### config.mk
export PLATFORM = ihp-sg13g2
export DESIGN_NAME = pipe_stage_reg
export DESIGN_NICKNAME = d
export VERILOG_FILES = /design/src/rtl/pipe_pkg.sv /design/src/rtl/pipe_slot.sv /design/src/rtl/pipe_stage_reg.sv
export SDC_FILE = /design/constraint.sdc
export NUM_CORES = 1
export LEC_CHECK = 0
export BUFFER_PORTS_ARGS = -buffer_cell sg13g2_buf_2
export CAP_MARGIN = 40
export CORE_MARGIN = 20
export CORE_UTILIZATION = 62
export DETAILED_ROUTE_END_ITERATION = 8
export PLACE_DENSITY = 0.88
export SLEW_MARGIN = 20
export SYNTH_ARGS = -nofsm -noshare
export SYNTH_HDL_FRONTEND = slang
export SYNTH_HIERARCHICAL = 1
export SYNTH_SLANG_ARGS = --single-unit
### constraint.sdc
create_clock -name clk -period 3.1 [get_ports clk]
set_clock_uncertainty 0.05 [all_clocks]
set_input_delay 0.31 -clock clk [delete_from_list [all_inputs] [get_ports clk]]
set_output_delay 0.31 -clock clk [all_outputs]
set_load 0.01 [all_outputs]
### src/rtl/pipe_pkg.sv
// Shared definitions for the generic inter-stage pipeline register.
package pipe_pkg;

  localparam int unsigned DSIZE_DEF = 16;
  localparam int unsigned ASIZE_DEF = 5;
  localparam int unsigned CTRL_W    = 3;

  localparam int unsigned CTRL_WEN      = 0;
  localparam int unsigned CTRL_MEMTOREG = 1;
  localparam int unsigned CTRL_MEMWRITE = 2;

  function automatic int unsigned payload_w(input int unsigned dsize, input int unsigned asize,
                                            input int unsigned ctrl_w);
    return 2 * dsize + asize + ctrl_w;
  endfunction

  localparam int unsigned PAYLOAD_W = payload_w(DSIZE_DEF, ASIZE_DEF, CTRL_W);

endpackage

### src/rtl/pipe_slot.sv
// One valid bit plus payload register; clear beats load, reset beats both.
module pipe_slot #(
  parameter int unsigned W = 8
) (
  input  logic         clk,
  input  logic         rst,
  input  logic         load,
  input  logic         clear,
  input  logic [W-1:0] d,
  output logic         valid,
  output logic [W-1:0] q
);

  logic         valid_q;
  logic [W-1:0] data_q;

  // Clear drops only the valid bit; stale data is harmless once invalid.
  always_ff @(posedge clk) begin
    if (rst) begin
      valid_q <= 1'b0;
      data_q  <= '0;
    end else if (clear) begin
      valid_q <= 1'b0;
    end else if (load) begin
      valid_q <= 1'b1;
      data_q  <= d;
    end
  end

  assign valid = valid_q;
  assign q     = data_q;

endmodule

### src/rtl/pipe_stage_reg.sv
// Generic pipeline stage register with valid/ready handshake, flush and optional skid entry.
module pipe_stage_reg #(
  parameter int unsigned DSIZE  = pipe_pkg::DSIZE_DEF,
  parameter int unsigned ASIZE  = pipe_pkg::ASIZE_DEF,
  parameter int unsigned CTRL_W = pipe_pkg::CTRL_W,
  parameter int unsigned SKID   = 1
) (
  input  logic              clk,
  input  logic              rst,
  input  logic              flush,
  input  logic              in_valid,
  output logic              in_ready,
  input  logic [DSIZE-1:0]  in_aluout,
  input  logic [DSIZE-1:0]  in_rdata2,
  input  logic [ASIZE-1:0]  in_waddr,
  input  logic [CTRL_W-1:0] in_ctrl,
  output logic              out_valid,
  input  logic              out_ready,
  output logic [DSIZE-1:0]  out_aluout,
  output logic [DSIZE-1:0]  out_rdata2,
  output logic [ASIZE-1:0]  out_waddr,
  output logic [CTRL_W-1:0] out_ctrl
);

  import pipe_pkg::*;

  localparam int unsigned PW = payload_w(DSIZE, ASIZE, CTRL_W);

  logic [PW-1:0]     in_data;
  logic [PW-1:0]     m_din;
  logic [PW-1:0]     m_data;
  logic              m_valid;
  logic              m_load;
  logic              m_clear;
  logic              accept;
  logic              emit;
  logic [CTRL_W-1:0] m_ctrl;

  assign in_data = {in_aluout, in_rdata2, in_waddr, in_ctrl};
  assign accept  = in_valid & in_ready;
  assign emit    = m_valid & out_ready;

  pipe_slot #(
    .W (PW)
  ) u_main (
    .clk   (clk),
    .rst   (rst),
    .load  (m_load),
    .clear (m_clear),
    .d     (m_din),
    .valid (m_valid),
    .q     (m_data)
  );

  if (SKID != 0) begin : g_skid
    logic          s_valid;
    logic [PW-1:0] s_data;
    logic          s_load;
    logic          s_clear;

    pipe_slot #(
      .W (PW)
    ) u_skid (
      .clk   (clk),
      .rst   (rst),
      .load  (s_load),
      .clear (s_clear),
      .d     (in_data),
      .valid (s_valid),
      .q     (s_data)
    );

    // in_ready depends only on the skid valid register, never on out_ready.
    assign in_ready = ~s_valid & ~rst;

    always_comb begin
      m_din   = in_data;
      m_load  = 1'b0;
      m_clear = flush;
      s_load  = 1'b0;
      s_clear = flush;
      if (s_valid) begin
        m_din   = s_data;
        m_load  = emit;
        s_clear = flush | emit;
      end else begin
        m_load  = accept & (emit | ~m_valid);
        m_clear = flush | (emit & ~accept);
        s_load  = accept & m_valid & ~emit;
      end
    end
  end else begin : g_single
    assign in_ready = (~m_valid | out_ready) & ~rst;

    always_comb begin
      m_din   = in_data;
      m_load  = accept;
      m_clear = flush | (emit & ~accept);
    end
  end

  assign out_valid = m_valid;
  assign {out_aluout, out_rdata2, out_waddr, m_ctrl} = m_data;
  // Bubbles must never carry a live wen/memwrite downstream.
  assign out_ctrl = m_valid ? m_ctrl : '0;

endmodule

==> impl_metrics.csv, run 1 <==
group,metric,value,unit
clocking,cts_buffers,17,
worst_setup_path,crit_path_top_delay_cell,"sg13g2_buf_1",
grt,largest_net_degree_at_the_start_of_global_routing,17,
pwr,total_power,0.00231,W
logic_synthesis,mappedNetlistArea,8670,µm²
timing,layout_min_cycle_time,1700,ps
worst_setup_path,critical_path_buf_inv_count,5,
pwr,peakVddDrop,0.00233,V
floorplan,starting_density,65.0,%
logic_synthesis,synth_area_per_cell,20.7,µm²
routing,initialDrtViolationCount,141,
finish,share_of_final_layout_standard_cells_stronger_than_drive_strength_1,17.2,%
finish,area.growth.synth_to_final,15.5,%
timing,tightestPinTransition,255,ps
clocking,clock_latency,330,ps
grt,global_route.usage.total,7.86,%
routing,metal4WireLength,223,µm
routing,route.detailed.vias_per_inst,5.09,
placement,numPortBuffers,86,
pwr,p_per_area,231,nW/µm²
timing,maxSlewHeadroom,89.8,%
clocking,cts_hold_buffers,0,
timing,setup_total_negative_slack,0,ps
timing,drv_fanout,1,
worst_hold_path,hold_class,"input pin to flip-flop",
floorplan,tap-cell-count,0,
routing,detail_route.wirelength.metal2,7.98,mm
logic_synthesis,yosys.cell_types.count,20,
finish,finish.net_count,660,
worst_setup_path,worst_setup_path_start_kind,"input pin",
clocking,cts.clk_slew.worst_paths,30,ps
flow_run,maxCapViolations,0,
routing,avgRoutedWirePerCell,21.9,µm
clocking,cts_sinks,82,
placement,gp_weighted_congestion,0.498,
worst_setup_path,crit_path_class,"input pin to flip-flop",
worst_setup_path,cp_data_arrival_time,1860,ps
timing,max_freq,590,MHz
worst_setup_path,worst-endpoint-required,3260,ps
routing,antenna_left,0,
worst_setup_path,timing.critical_path.fanout_max,8,
timing,final-max-slew-violation-count,0,
routing,detail_route.first_pass.iterations,5,
routing,finalWirelength,13.8,mm
worst_setup_path,crit_top_cell,"sg13g2_buf_1",
status,failed_checks,"max-fanout violations",
routing,drcViolationCount,0,
finish,layout_common_cells,"sg13g2_nor2b_1, sg13g2_mux2_1, sg13g2_buf_2",
worst_setup_path,end_kind,"flip-flop",
worst_setup_path,reg2regPathDepth,6,
timing,grt_setup_unrepaired,"no",
clocking,post_cts.repair.setup_buffers,0,
logic_synthesis,yosys_warnings,5,
worst_setup_path,path_depth,10,
floorplan,die_height,158,µm
clocking,cts_resized,0,
status,outcome,"finished with violations",
routing,highest_metal_layer_with_signal_wires,"Metal4",
clocking,clock_tree_from_tritoncts,"built",
placement,detailed_place_hpwl,10.8,mm
grt,grt_pass1_wl,22.0,mm
logic_synthesis,syn_inst,418,
finish,antennaDiodeCount,0,
floorplan,design.die.area,25000,µm²
timing,endpoints_failing_hold,0,
clocking,cts-root-buf,"sg13g2_buf_4",
floorplan,die_width,158,µm
pwr,p_leak,266,nW
worst_setup_path,slowest_delay,260,ps
grt,antenna_violations_before_repair,0,
floorplan,placementRows,30,
clocking,cts_max_path_buffers,2,
finish,mostFrequentLayoutCell,"sg13g2_nor2b_1",
timing,setup-violations-final,0,
worst_hold_path,whs_path_cells,4,
logic_synthesis,ys_seq_elements,82,
floorplan,ios,87,
worst_setup_path,cpLargestDelayFamily,"buffers and inverters",
grt,first_global_vias,3537,
clocking,clock_tree.htree_level_count,4,
worst_setup_path,cp_cell_sequence,"buf_2 > buf_1 > buf_1 > nand2b_1 > o21ai_1 > nor2b_1 > nor2b_2 > buf_1 > buf_1 > mux2_1",
routing,metal3_wirelength,5.56,mm
routing,dr_total_vias,3192,
floorplan,coreArea,13300,µm²
grt,globalRoute.totalOverflow,0,
logic_synthesis,synth-seq-area-share,46.3,%
timing,final_min_period_over_clock_period,54.7,%
-- per-stage QoR --
stage | hold WS (ps) | setup WS [ps] | utilization [%] | cell area [µm²] | instances
floorplan | 282 | 1890 | - | 9250 | 498
global placement | 298 | 1120 | 71.6 | 9540 | 596
detailed placement | 312 | 1060 | 71.6 | 9540 | 596
CTS | 152 | 1410 | 75.1 | 10000 | 627
global route | 163 | 1290 | 75.1 | 10000 | 627
finish | 165 | 1400 | 75.1 | 10000 | 627
-- registers in the layout, summed over array words and instances, names as in the netlist --
| register | count |
|---|---|
| u_main/valid | 1 |
| g_skid.u_skid/valid | 1 |
| g_skid.u_skid/q | 40 |
| u_main/q | 40 |
-- power breakdown --
part           total [W]  internal, W  switching (W)
clock           0.000690     0.000402       0.000287
sequential       0.00146      0.00146     0.00000645
combinational   0.000160    0.0000886      0.0000715
-- logic make-up after synthesis --
logic type / share of synthesized area (%)
and+or+nand+nor: 18.7
muxes: 25.2
DFF: 46.3
buffers and inverters: 9.42
AOI/OAI and AO/OA: 0.209
other: 0.167
-- worst min-delay path, delay by kind of cell --
kind                   cells  cell delay (ps)
buffers and inverters      2              100
and+or+nand+nor            2              110
-- path summary, 6_finish.rpt --
check,end,slack [ps],start
setup / recovery,u_main/q[8]$_SDFFE_PP0P_,1400,rst
hold / removal,g_skid.u_skid/valid$_SDFFE_PP0P_,160,flush
setup reg to reg,g_skid.u_skid/q[25]$_SDFFE_PP0P_,1470,u_main/valid$_SDFFE_PP0P_
hold reg to reg,g_skid.u_skid/valid$_SDFFE_PP0P_,330,g_skid.u_skid/valid$_SDFFE_PP0P_
-- synth_stat cells --
cell / count / area [µm²]
sg13g2_and2_1: 3 / 27.2
sg13g2_and3_1: 1 / 12.7
sg13g2_buf_16: 13 / 590
sg13g2_buf_2: 16 / 145
sg13g2_buf_4: 2 / 29.0
sg13g2_buf_8: 2 / 47.2
sg13g2_dfrbpq_1: 82 / 4020
sg13g2_inv_1: 1 / 5.44
sg13g2_mux2_1: 118 / 2140
sg13g2_mux2_2: 2 / 39.9
sg13g2_nand2_1: 2 / 14.5
sg13g2_nand2b_1: 1 / 9.07
sg13g2_nand3_1: 2 / 18.1
sg13g2_nor2_1: 2 / 14.5
sg13g2_nor2_2: 1 / 10.9
sg13g2_nor2b_1: 162 / 1470
sg13g2_nor2b_2: 2 / 25.4
sg13g2_nor3_1: 2 / 18.1
sg13g2_o21ai_1: 2 / 18.1
sg13g2_tiehi: 2 / 14.5
-- final cells by class --
class / instances / area [µm²]
clock buffers: 17 / 392
clock inverters: 14 / 76.2
fillers: 589 / 3320
inverters: 1 / 5.44
multi-input cells: 300 / 3820
flip-flops and latches: 82 / 4020
tie cells: 82 / 595
repair buffers: 131 / 1110
-- layer usage --
metal	global-route usage, %	up-vias
Metal1	-	1763
Metal2	21.2	1387
Metal3	11.4	42
Metal4	0	0
Metal5	0	-
Power figures use the tool's default switching activity.
==> run 2: changes to the inputs <==
--- a/config.mk
+++ b/config.mk
@@ -8,9 +8,9 @@
 export BUFFER_PORTS_ARGS = -buffer_cell sg13g2_buf_2
 export CAP_MARGIN = 40
 export CORE_MARGIN = 20
-export CORE_UTILIZATION = 62
+export CORE_UTILIZATION = 52
 export DETAILED_ROUTE_END_ITERATION = 8
-export PLACE_DENSITY = 0.88
+export PLACE_DENSITY = 0.79
 export SLEW_MARGIN = 20
 export SYNTH_ARGS = -nofsm -noshare
 export SYNTH_HDL_FRONTEND = slang
==> constraint.sdc (replaced) <==
create_clock -name clk -period 1.5 [get_ports clk]
set_clock_uncertainty 0.05 [all_clocks]
set_input_delay 0.15 -clock clk [delete_from_list [all_inputs] [get_ports clk]]
set_output_delay 0.15 -clock clk [all_outputs]
set_load 0.01 [all_outputs]
==> run 2 against run 1 <==
  * Count of clock-buffer cells in the layout unchanged
  * Utilization decreased by 12 points
  * Total power increased by 110%
  * Die area increased by 14%
  * Non-clock buffer count increased by 4
  * Critical path depth decreased by 5
  * The flow still finishes with violations (max-fanout violations)
  * Register-to-register slack got worse by 1300 ps
  * Largest cell class unchanged
  * Final cell count increased by 0.64%
  * Setup slack got worse by 1300 ps
  * Worst hold slack got worse by 150 ps
  * Wire length decreased by 1.3%
  * First-iteration DRC count unchanged
==> impl_metrics.csv, run 2 (synthesis gave the netlist of run 1 again) <==
group,metric,value,unit
grt,first_global_vias,3351,
timing,grt_setup_unrepaired,"no",
worst_setup_path,worst-r2r-setup-slack,150,ps
worst_setup_path,worst_setup_path_start_kind,"flip-flop",
worst_setup_path,cp_data_arrival_time,1510,ps
clocking,post_cts.repair.setup_buffers,0,
finish,antennaDiodeCount,0,
clocking,cts_buffers,17,
pwr,peakVddDrop,0.00705,V
floorplan,tap-cell-count,0,
clocking,cts_max_path_buffers,2,
grt,global_route.usage.total,6.61,%
routing,avgRoutedWirePerCell,21.5,µm
routing,dr_total_vias,3106,
flow_run,maxCapViolations,0,
status,outcome,"finished with violations",
routing,metal4WireLength,169,µm
finish,layout_common_cells,"sg13g2_nor2b_1, sg13g2_mux2_1, sg13g2_buf_2",
finish,share_of_final_layout_standard_cells_stronger_than_drive_strength_1,18.7,%
routing,metal3_wirelength,5.62,mm
timing,drv_fanout,1,
clocking,clock_tree_from_tritoncts,"built",
timing,max_freq,742,MHz
status,failed_checks,"max-fanout violations",
worst_hold_path,hold_class,"input pin to flip-flop",
timing,postLayoutSetupSlackWorst,152,ps
timing,final_min_period_over_clock_period,89.9,%
worst_setup_path,timing.critical_path.fanout_max,8,
grt,antenna_violations_before_repair,0,
finish,final-seq-area,4020,µm²
finish,finish.net_count,664,
clocking,cts.clk_slew.worst_paths,30,ps
floorplan,coreArea,16000,µm²
pwr,p_leak,432,nW
finish,area.growth.synth_to_final,16.4,%
floorplan,ios,87,
worst_setup_path,worst-endpoint-required,1660,ps
floorplan,die_width,169,µm
timing,maxSlewHeadroom,89.6,%
placement,gp_weighted_congestion,0.507,
floorplan,placementRows,33,
timing,tightestPinTransition,261,ps
timing,endpoints_failing_hold,0,
routing,finalWirelength,13.6,mm
worst_setup_path,end_kind,"flip-flop",
timing,layout_min_cycle_time,1350,ps
clocking,cts_hold_buffers,0,
placement,placed_cells,600,
timing,final-max-slew-violation-count,0,
timing,setup_total_negative_slack,0,ps
grt,largest_net_degree_at_the_start_of_global_routing,17,
clocking,clock_latency,330,ps
routing,antenna_left,0,
finish,multi_input_area,3820,µm²
finish,mostFrequentLayoutCell,"sg13g2_nor2b_1",
routing,route.detailed.vias_per_inst,4.92,
routing,initialDrtViolationCount,141,
timing,setup-violations-final,0,
placement,placed_area,9620,µm²
clocking,clock_tree.htree_level_count,4,
placement,detailed_place_hpwl,10.8,mm
placement,post-place-ws,93.9,ps
clocking,cts_resized,0,
clocking,cts-root-buf,"sg13g2_buf_4",
finish,finish.cell_count_without_fillers,631,
routing,drcViolationCount,0,
floorplan,die_height,169,µm
grt,globalRoute.totalOverflow,0,
clocking,cts_sinks,82,
finish,final_design_area_no_fill,10100,µm²
floorplan,design.die.area,28600,µm²
routing,detail_route.first_pass.iterations,4,
routing,detail_route.wirelength.metal2,7.79,mm
grt,grt_pass1_wl,21.4,mm
worst_setup_path,crit_path_class,"flip-flop to flip-flop",
floorplan,starting_density,54.0,%
pwr,p_per_area,473,nW/µm²
placement,numPortBuffers,86,
finish,utilization,62.9,%
finish,num-fill-cells,810,
run 2: worst max-delay path, cell delays in order, from the launching register on:
cell             delay [ps]
sg13g2_dfrbpq_1         240
sg13g2_buf_1            240
sg13g2_buf_1            290
sg13g2_mux2_1           220
sg13g2_nor2b_1           70
sg13g2_mux2_1           120
run 2: cell type report:
class / count / area share (%)
Clock inverter: 14 / 0.755
Inverter: 1 / 0.0539
Sequential cell: 82 / 39.8
Multi-Input combinational cell: 300 / 37.9
Timing Repair Buffer: 135 / 11.7
Tie cell: 82 / 5.90
Clock buffer: 17 / 3.88
run 2: metal layers:
metal / vias up / GRT usage, % / share of wire [%]
Metal5: - / 0 / 0
Metal4: 0 / 0 / 1.2
Metal3: 25 / 9.83 / 41
Metal2: 1314 / 17.5 / 57
Metal1: 1767 / - / -
run 2: power breakdown:
group | switching (W) | total (W) | internal, W
combinational | 0.000146 | 0.000334 | 0.000188
sequential | 0.0000127 | 0.00302 | 0.00301
clock | 0.000588 | 0.00142 | 0.000831
run 2: path summary, 6_finish.rpt:
check / from / end / cells after the start
setup / recovery: g_skid.u_skid/valid$_SDFFE_PP0P_ / u_main/q[12]$_SDFFE_PP0P_ / 5
hold / removal: flush / g_skid.u_skid/valid$_SDFFE_PP0P_ / 4
setup reg to reg: g_skid.u_skid/valid$_SDFFE_PP0P_ / u_main/q[12]$_SDFFE_PP0P_ / 5
hold reg to reg: u_main/valid$_SDFFE_PP0P_ / u_main/valid$_SDFFE_PP0P_ / 2
run 2: through the flow:
step                      hold slack (ps)  total power [W]
after detailed placement              318          0.00339
after global placement                281          0.00338
after CTS                            9.75          0.00482
after floorplan                       250          0.00330
final                                17.0          0.00477
after global routing                 8.40          0.00494
==> run 3: changes to the inputs <==
==> constraint.sdc (replaced) <==
create_clock -name clk -period 1.5 [get_ports clk]
set_clock_uncertainty 0.05 [all_clocks]
set_input_delay 0.3 -clock clk [delete_from_list [all_inputs] [get_ports clk]]
set_output_delay 0.3 -clock clk [all_outputs]
set_load 0.01 [all_outputs]
==> run 3 against run 2 <==
  * The flow still finishes with violations (max-fanout violations)
  * Worst hold slack gained 150 ps
  * Clock power is essentially flat
  * Sequential power is essentially flat
  * Non-clock buffer count grew 3
  * Setup slack gained 40 ps
  * Global-route usage grew 0.32 points
  * Critical path depth is the same
  * Highest routed layer unchanged
==> impl_metrics.csv, run 3 (synthesis gave the netlist of run 1 again) <==
group,metric,value,unit
status,outcome,"finished with violations",
status,failed_checks,"max-fanout violations",
floorplan,die_height,169,µm
pwr,p_per_area,467,nW/µm²
clocking,cts.clk_slew.worst_paths,40,ps
clocking,cts-root-buf,"sg13g2_buf_4",
floorplan,starting_density,54.0,%
grt,grt_pass1_wl,22.3,mm
finish,share_of_final_layout_standard_cells_stronger_than_drive_strength_1,19.2,%
placement,placed_area,9810,µm²
grt,first_global_vias,3481,
placement,numPortBuffers,86,
clocking,clock_tree.htree_level_count,4,
finish,finish.cell_count_without_fillers,634,
worst_setup_path,crit-reg2reg-launch,"g_skid.u_skid/valid$_SDFFE_PP0P_",
worst_hold_path,hold_class,"input pin to flip-flop",
grt,antenna_violations_before_repair,0,
pwr,p_leak,421,nW
timing,grt_setup_unrepaired,"no",
clocking,cts_max_path_buffers,2,
finish,mostFrequentLayoutCell,"sg13g2_nor2b_1",
floorplan,tap-cell-count,0,
worst_setup_path,worst-r2r-setup-slack,190,ps
timing,postLayoutSetupSlackWorst,192,ps
placement,gp_weighted_congestion,0.504,
grt,globalRoute.totalOverflow,0,
clocking,cts_hold_buffers,0,
worst_setup_path,end_kind,"flip-flop",
finish,num-fill-cells,820,
routing,dr_total_vias,3152,
worst_setup_path,cp_cell_sequence,"buf_1 > buf_1 > mux2_1 > nor2b_1 > mux2_1",
clocking,cts_buffers,17,
floorplan,ios,87,
worst_setup_path,cpLargestDelayFamily,"buffers and inverters",
routing,detail_route.wirelength.metal2,8.02,mm
timing,layout_min_cycle_time,1310,ps
worst_setup_path,critical_path_buf_inv_count,2,
clocking,clock_tree_from_tritoncts,"built",
floorplan,coreArea,16000,µm²
worst_setup_path,worst-endpoint-required,1660,ps
routing,finalWirelength,13.8,mm
routing,detail_route.first_pass.iterations,4,
pwr,peakVddDrop,0.00707,V
clocking,post_cts.repair.setup_buffers,0,
worst_setup_path,timing.critical_path.fanout_max,8,
worst_setup_path,slowest_delay,280,ps
grt,largest_net_degree_at_the_start_of_global_routing,17,
clocking,cts_sinks,82,
routing,route.detailed.vias_per_inst,4.97,
worst_setup_path,reg2regPathDepth,5,
floorplan,placementRows,33,
finish,finish.net_count,667,
routing,initialDrtViolationCount,153,
floorplan,die_width,169,µm
finish,layout_common_cells,"sg13g2_nor2b_1, sg13g2_mux2_1, sg13g2_buf_2",
flow_run,maxCapViolations,0,
clocking,clock_latency,330,ps
routing,metal3_wirelength,5.57,mm
timing,tightestPinTransition,259,ps
placement,placed_cells,603,
timing,maxSlewHeadroom,89.7,%
finish,antennaDiodeCount,0,
timing,final-max-slew-violation-count,0,
worst_hold_path,whs_path_cells,4,
worst_setup_path,crit_path_top_delay_cell,"sg13g2_buf_1",
worst_setup_path,cp_data_arrival_time,1470,ps
worst_setup_path,crit-reg2reg-capture,"u_main/q[6]$_SDFFE_PP0P_",
routing,metal4WireLength,194,µm
worst_setup_path,worst_setup_path_start_kind,"flip-flop",
placement,detailed_place_hpwl,10.9,mm
clocking,cts_resized,0,
timing,endpoints_failing_hold,0,
grt,global_route.usage.total,6.92,%
worst_setup_path,crit_path_class,"flip-flop to flip-flop",
routing,drcViolationCount,0,
worst_hold_path,min_from,"flush",
timing,final_min_period_over_clock_period,87.2,%
finish,final_design_area_no_fill,10300,µm²
finish,area.growth.synth_to_final,18.5,%
timing,fin_worst_hold_slack,163,ps
routing,avgRoutedWirePerCell,21.7,µm
timing,max_freq,765,MHz
timing,setup-violations-final,0,
floorplan,design.die.area,28600,µm²
routing,antenna_left,0,
timing,setup_total_negative_slack,0,ps
timing,drv_fanout,1,
placement,post-place-ws,77.1,ps
worst_hold_path,worst_hold_endpoint,"g_skid.u_skid/valid$_SDFFE_PP0P_",
## run 3: cell types whose count changed in the layout (fill, tap and decap cells not counted)
| cell | before | now |
|---|---|---|
| sg13g2_buf_1 | 39 | 38 |
| sg13g2_buf_16 | 0 | 2 |
| sg13g2_buf_2 | 92 | 89 |
| sg13g2_buf_4 | 4 | 3 |
| sg13g2_buf_8 | 17 | 23 |
## run 3: how the worst max path moves through the flow
stage	from	endpoint	slack (ps)	cells after the start
final	g_skid.u_skid/valid$_SDFFE_PP0P_	u_main/q[6]$_SDFFE_PP0P_	190	5
after global routing	g_skid.u_skid/valid$_SDFFE_PP0P_	u_main/q[6]$_SDFFE_PP0P_	80	5
after CTS	g_skid.u_skid/valid$_SDFFE_PP0P_	u_main/q[6]$_SDFFE_PP0P_	160	5
after detailed placement	rst	u_main/q[34]$_SDFFE_PP0P_	80	8
after global placement	rst	u_main/q[34]$_SDFFE_PP0P_	90	8
after floorplan	rst	u_main/q[0]$_SDFFE_PP0P_	300	7
## run 3: routing by layer
| layer | vias to the layer above | part of all wire (%) | global-route usage (%) |
|---|---|---|---|
| Metal1 | 1778 | - | - |
| Metal2 | 1346 | 58 | 18.9 |
| Metal3 | 28 | 40 | 9.83 |
| Metal4 | 0 | 1.4 | 0.0800 |
| Metal5 | - | 0 | 0 |
## run 3: worst reg2reg max path, stage delays in order, from the launching register on
cell and delay (ps):
sg13g2_dfrbpq_1 230, sg13g2_buf_1 200, sg13g2_buf_1 280, sg13g2_mux2_1 220
sg13g2_nor2b_1 80, sg13g2_mux2_1 130
## run 3: cell type report
| type | instances | area [µm²] | area share, % |
|---|---|---|---|
| timing repair buffer | 138 | 1370 | 13.3 |
| tie | 82 | 595 | 5.79 |
| clock inverter | 14 | 76.2 | 0.742 |
| sequential | 82 | 4020 | 39.1 |
| clock buffer | 17 | 392 | 3.81 |
| inverter | 1 | 5.44 | 0.0530 |
| multi-input combinational | 300 | 3820 | 37.2 |
## run 3: metrics by stage
| stage | power [W] | util, % |
|---|---|---|
| after global placement | 0.00340 | 61.1 |
| after floorplan | 0.00330 | - |
| after CTS | 0.00484 | 64.0 |
| after global routing | 0.00496 | 64.0 |
| after detailed placement | 0.00340 | 61.1 |
| final | 0.00480 | 64.0 |
## run 3: report_power, final
group	total (W)	internal, W	switching (W)
sequential	0.00302	0.00301	0.0000128
clock	0.00143	0.000832	0.000597
combinational	0.000352	0.000202	0.000150
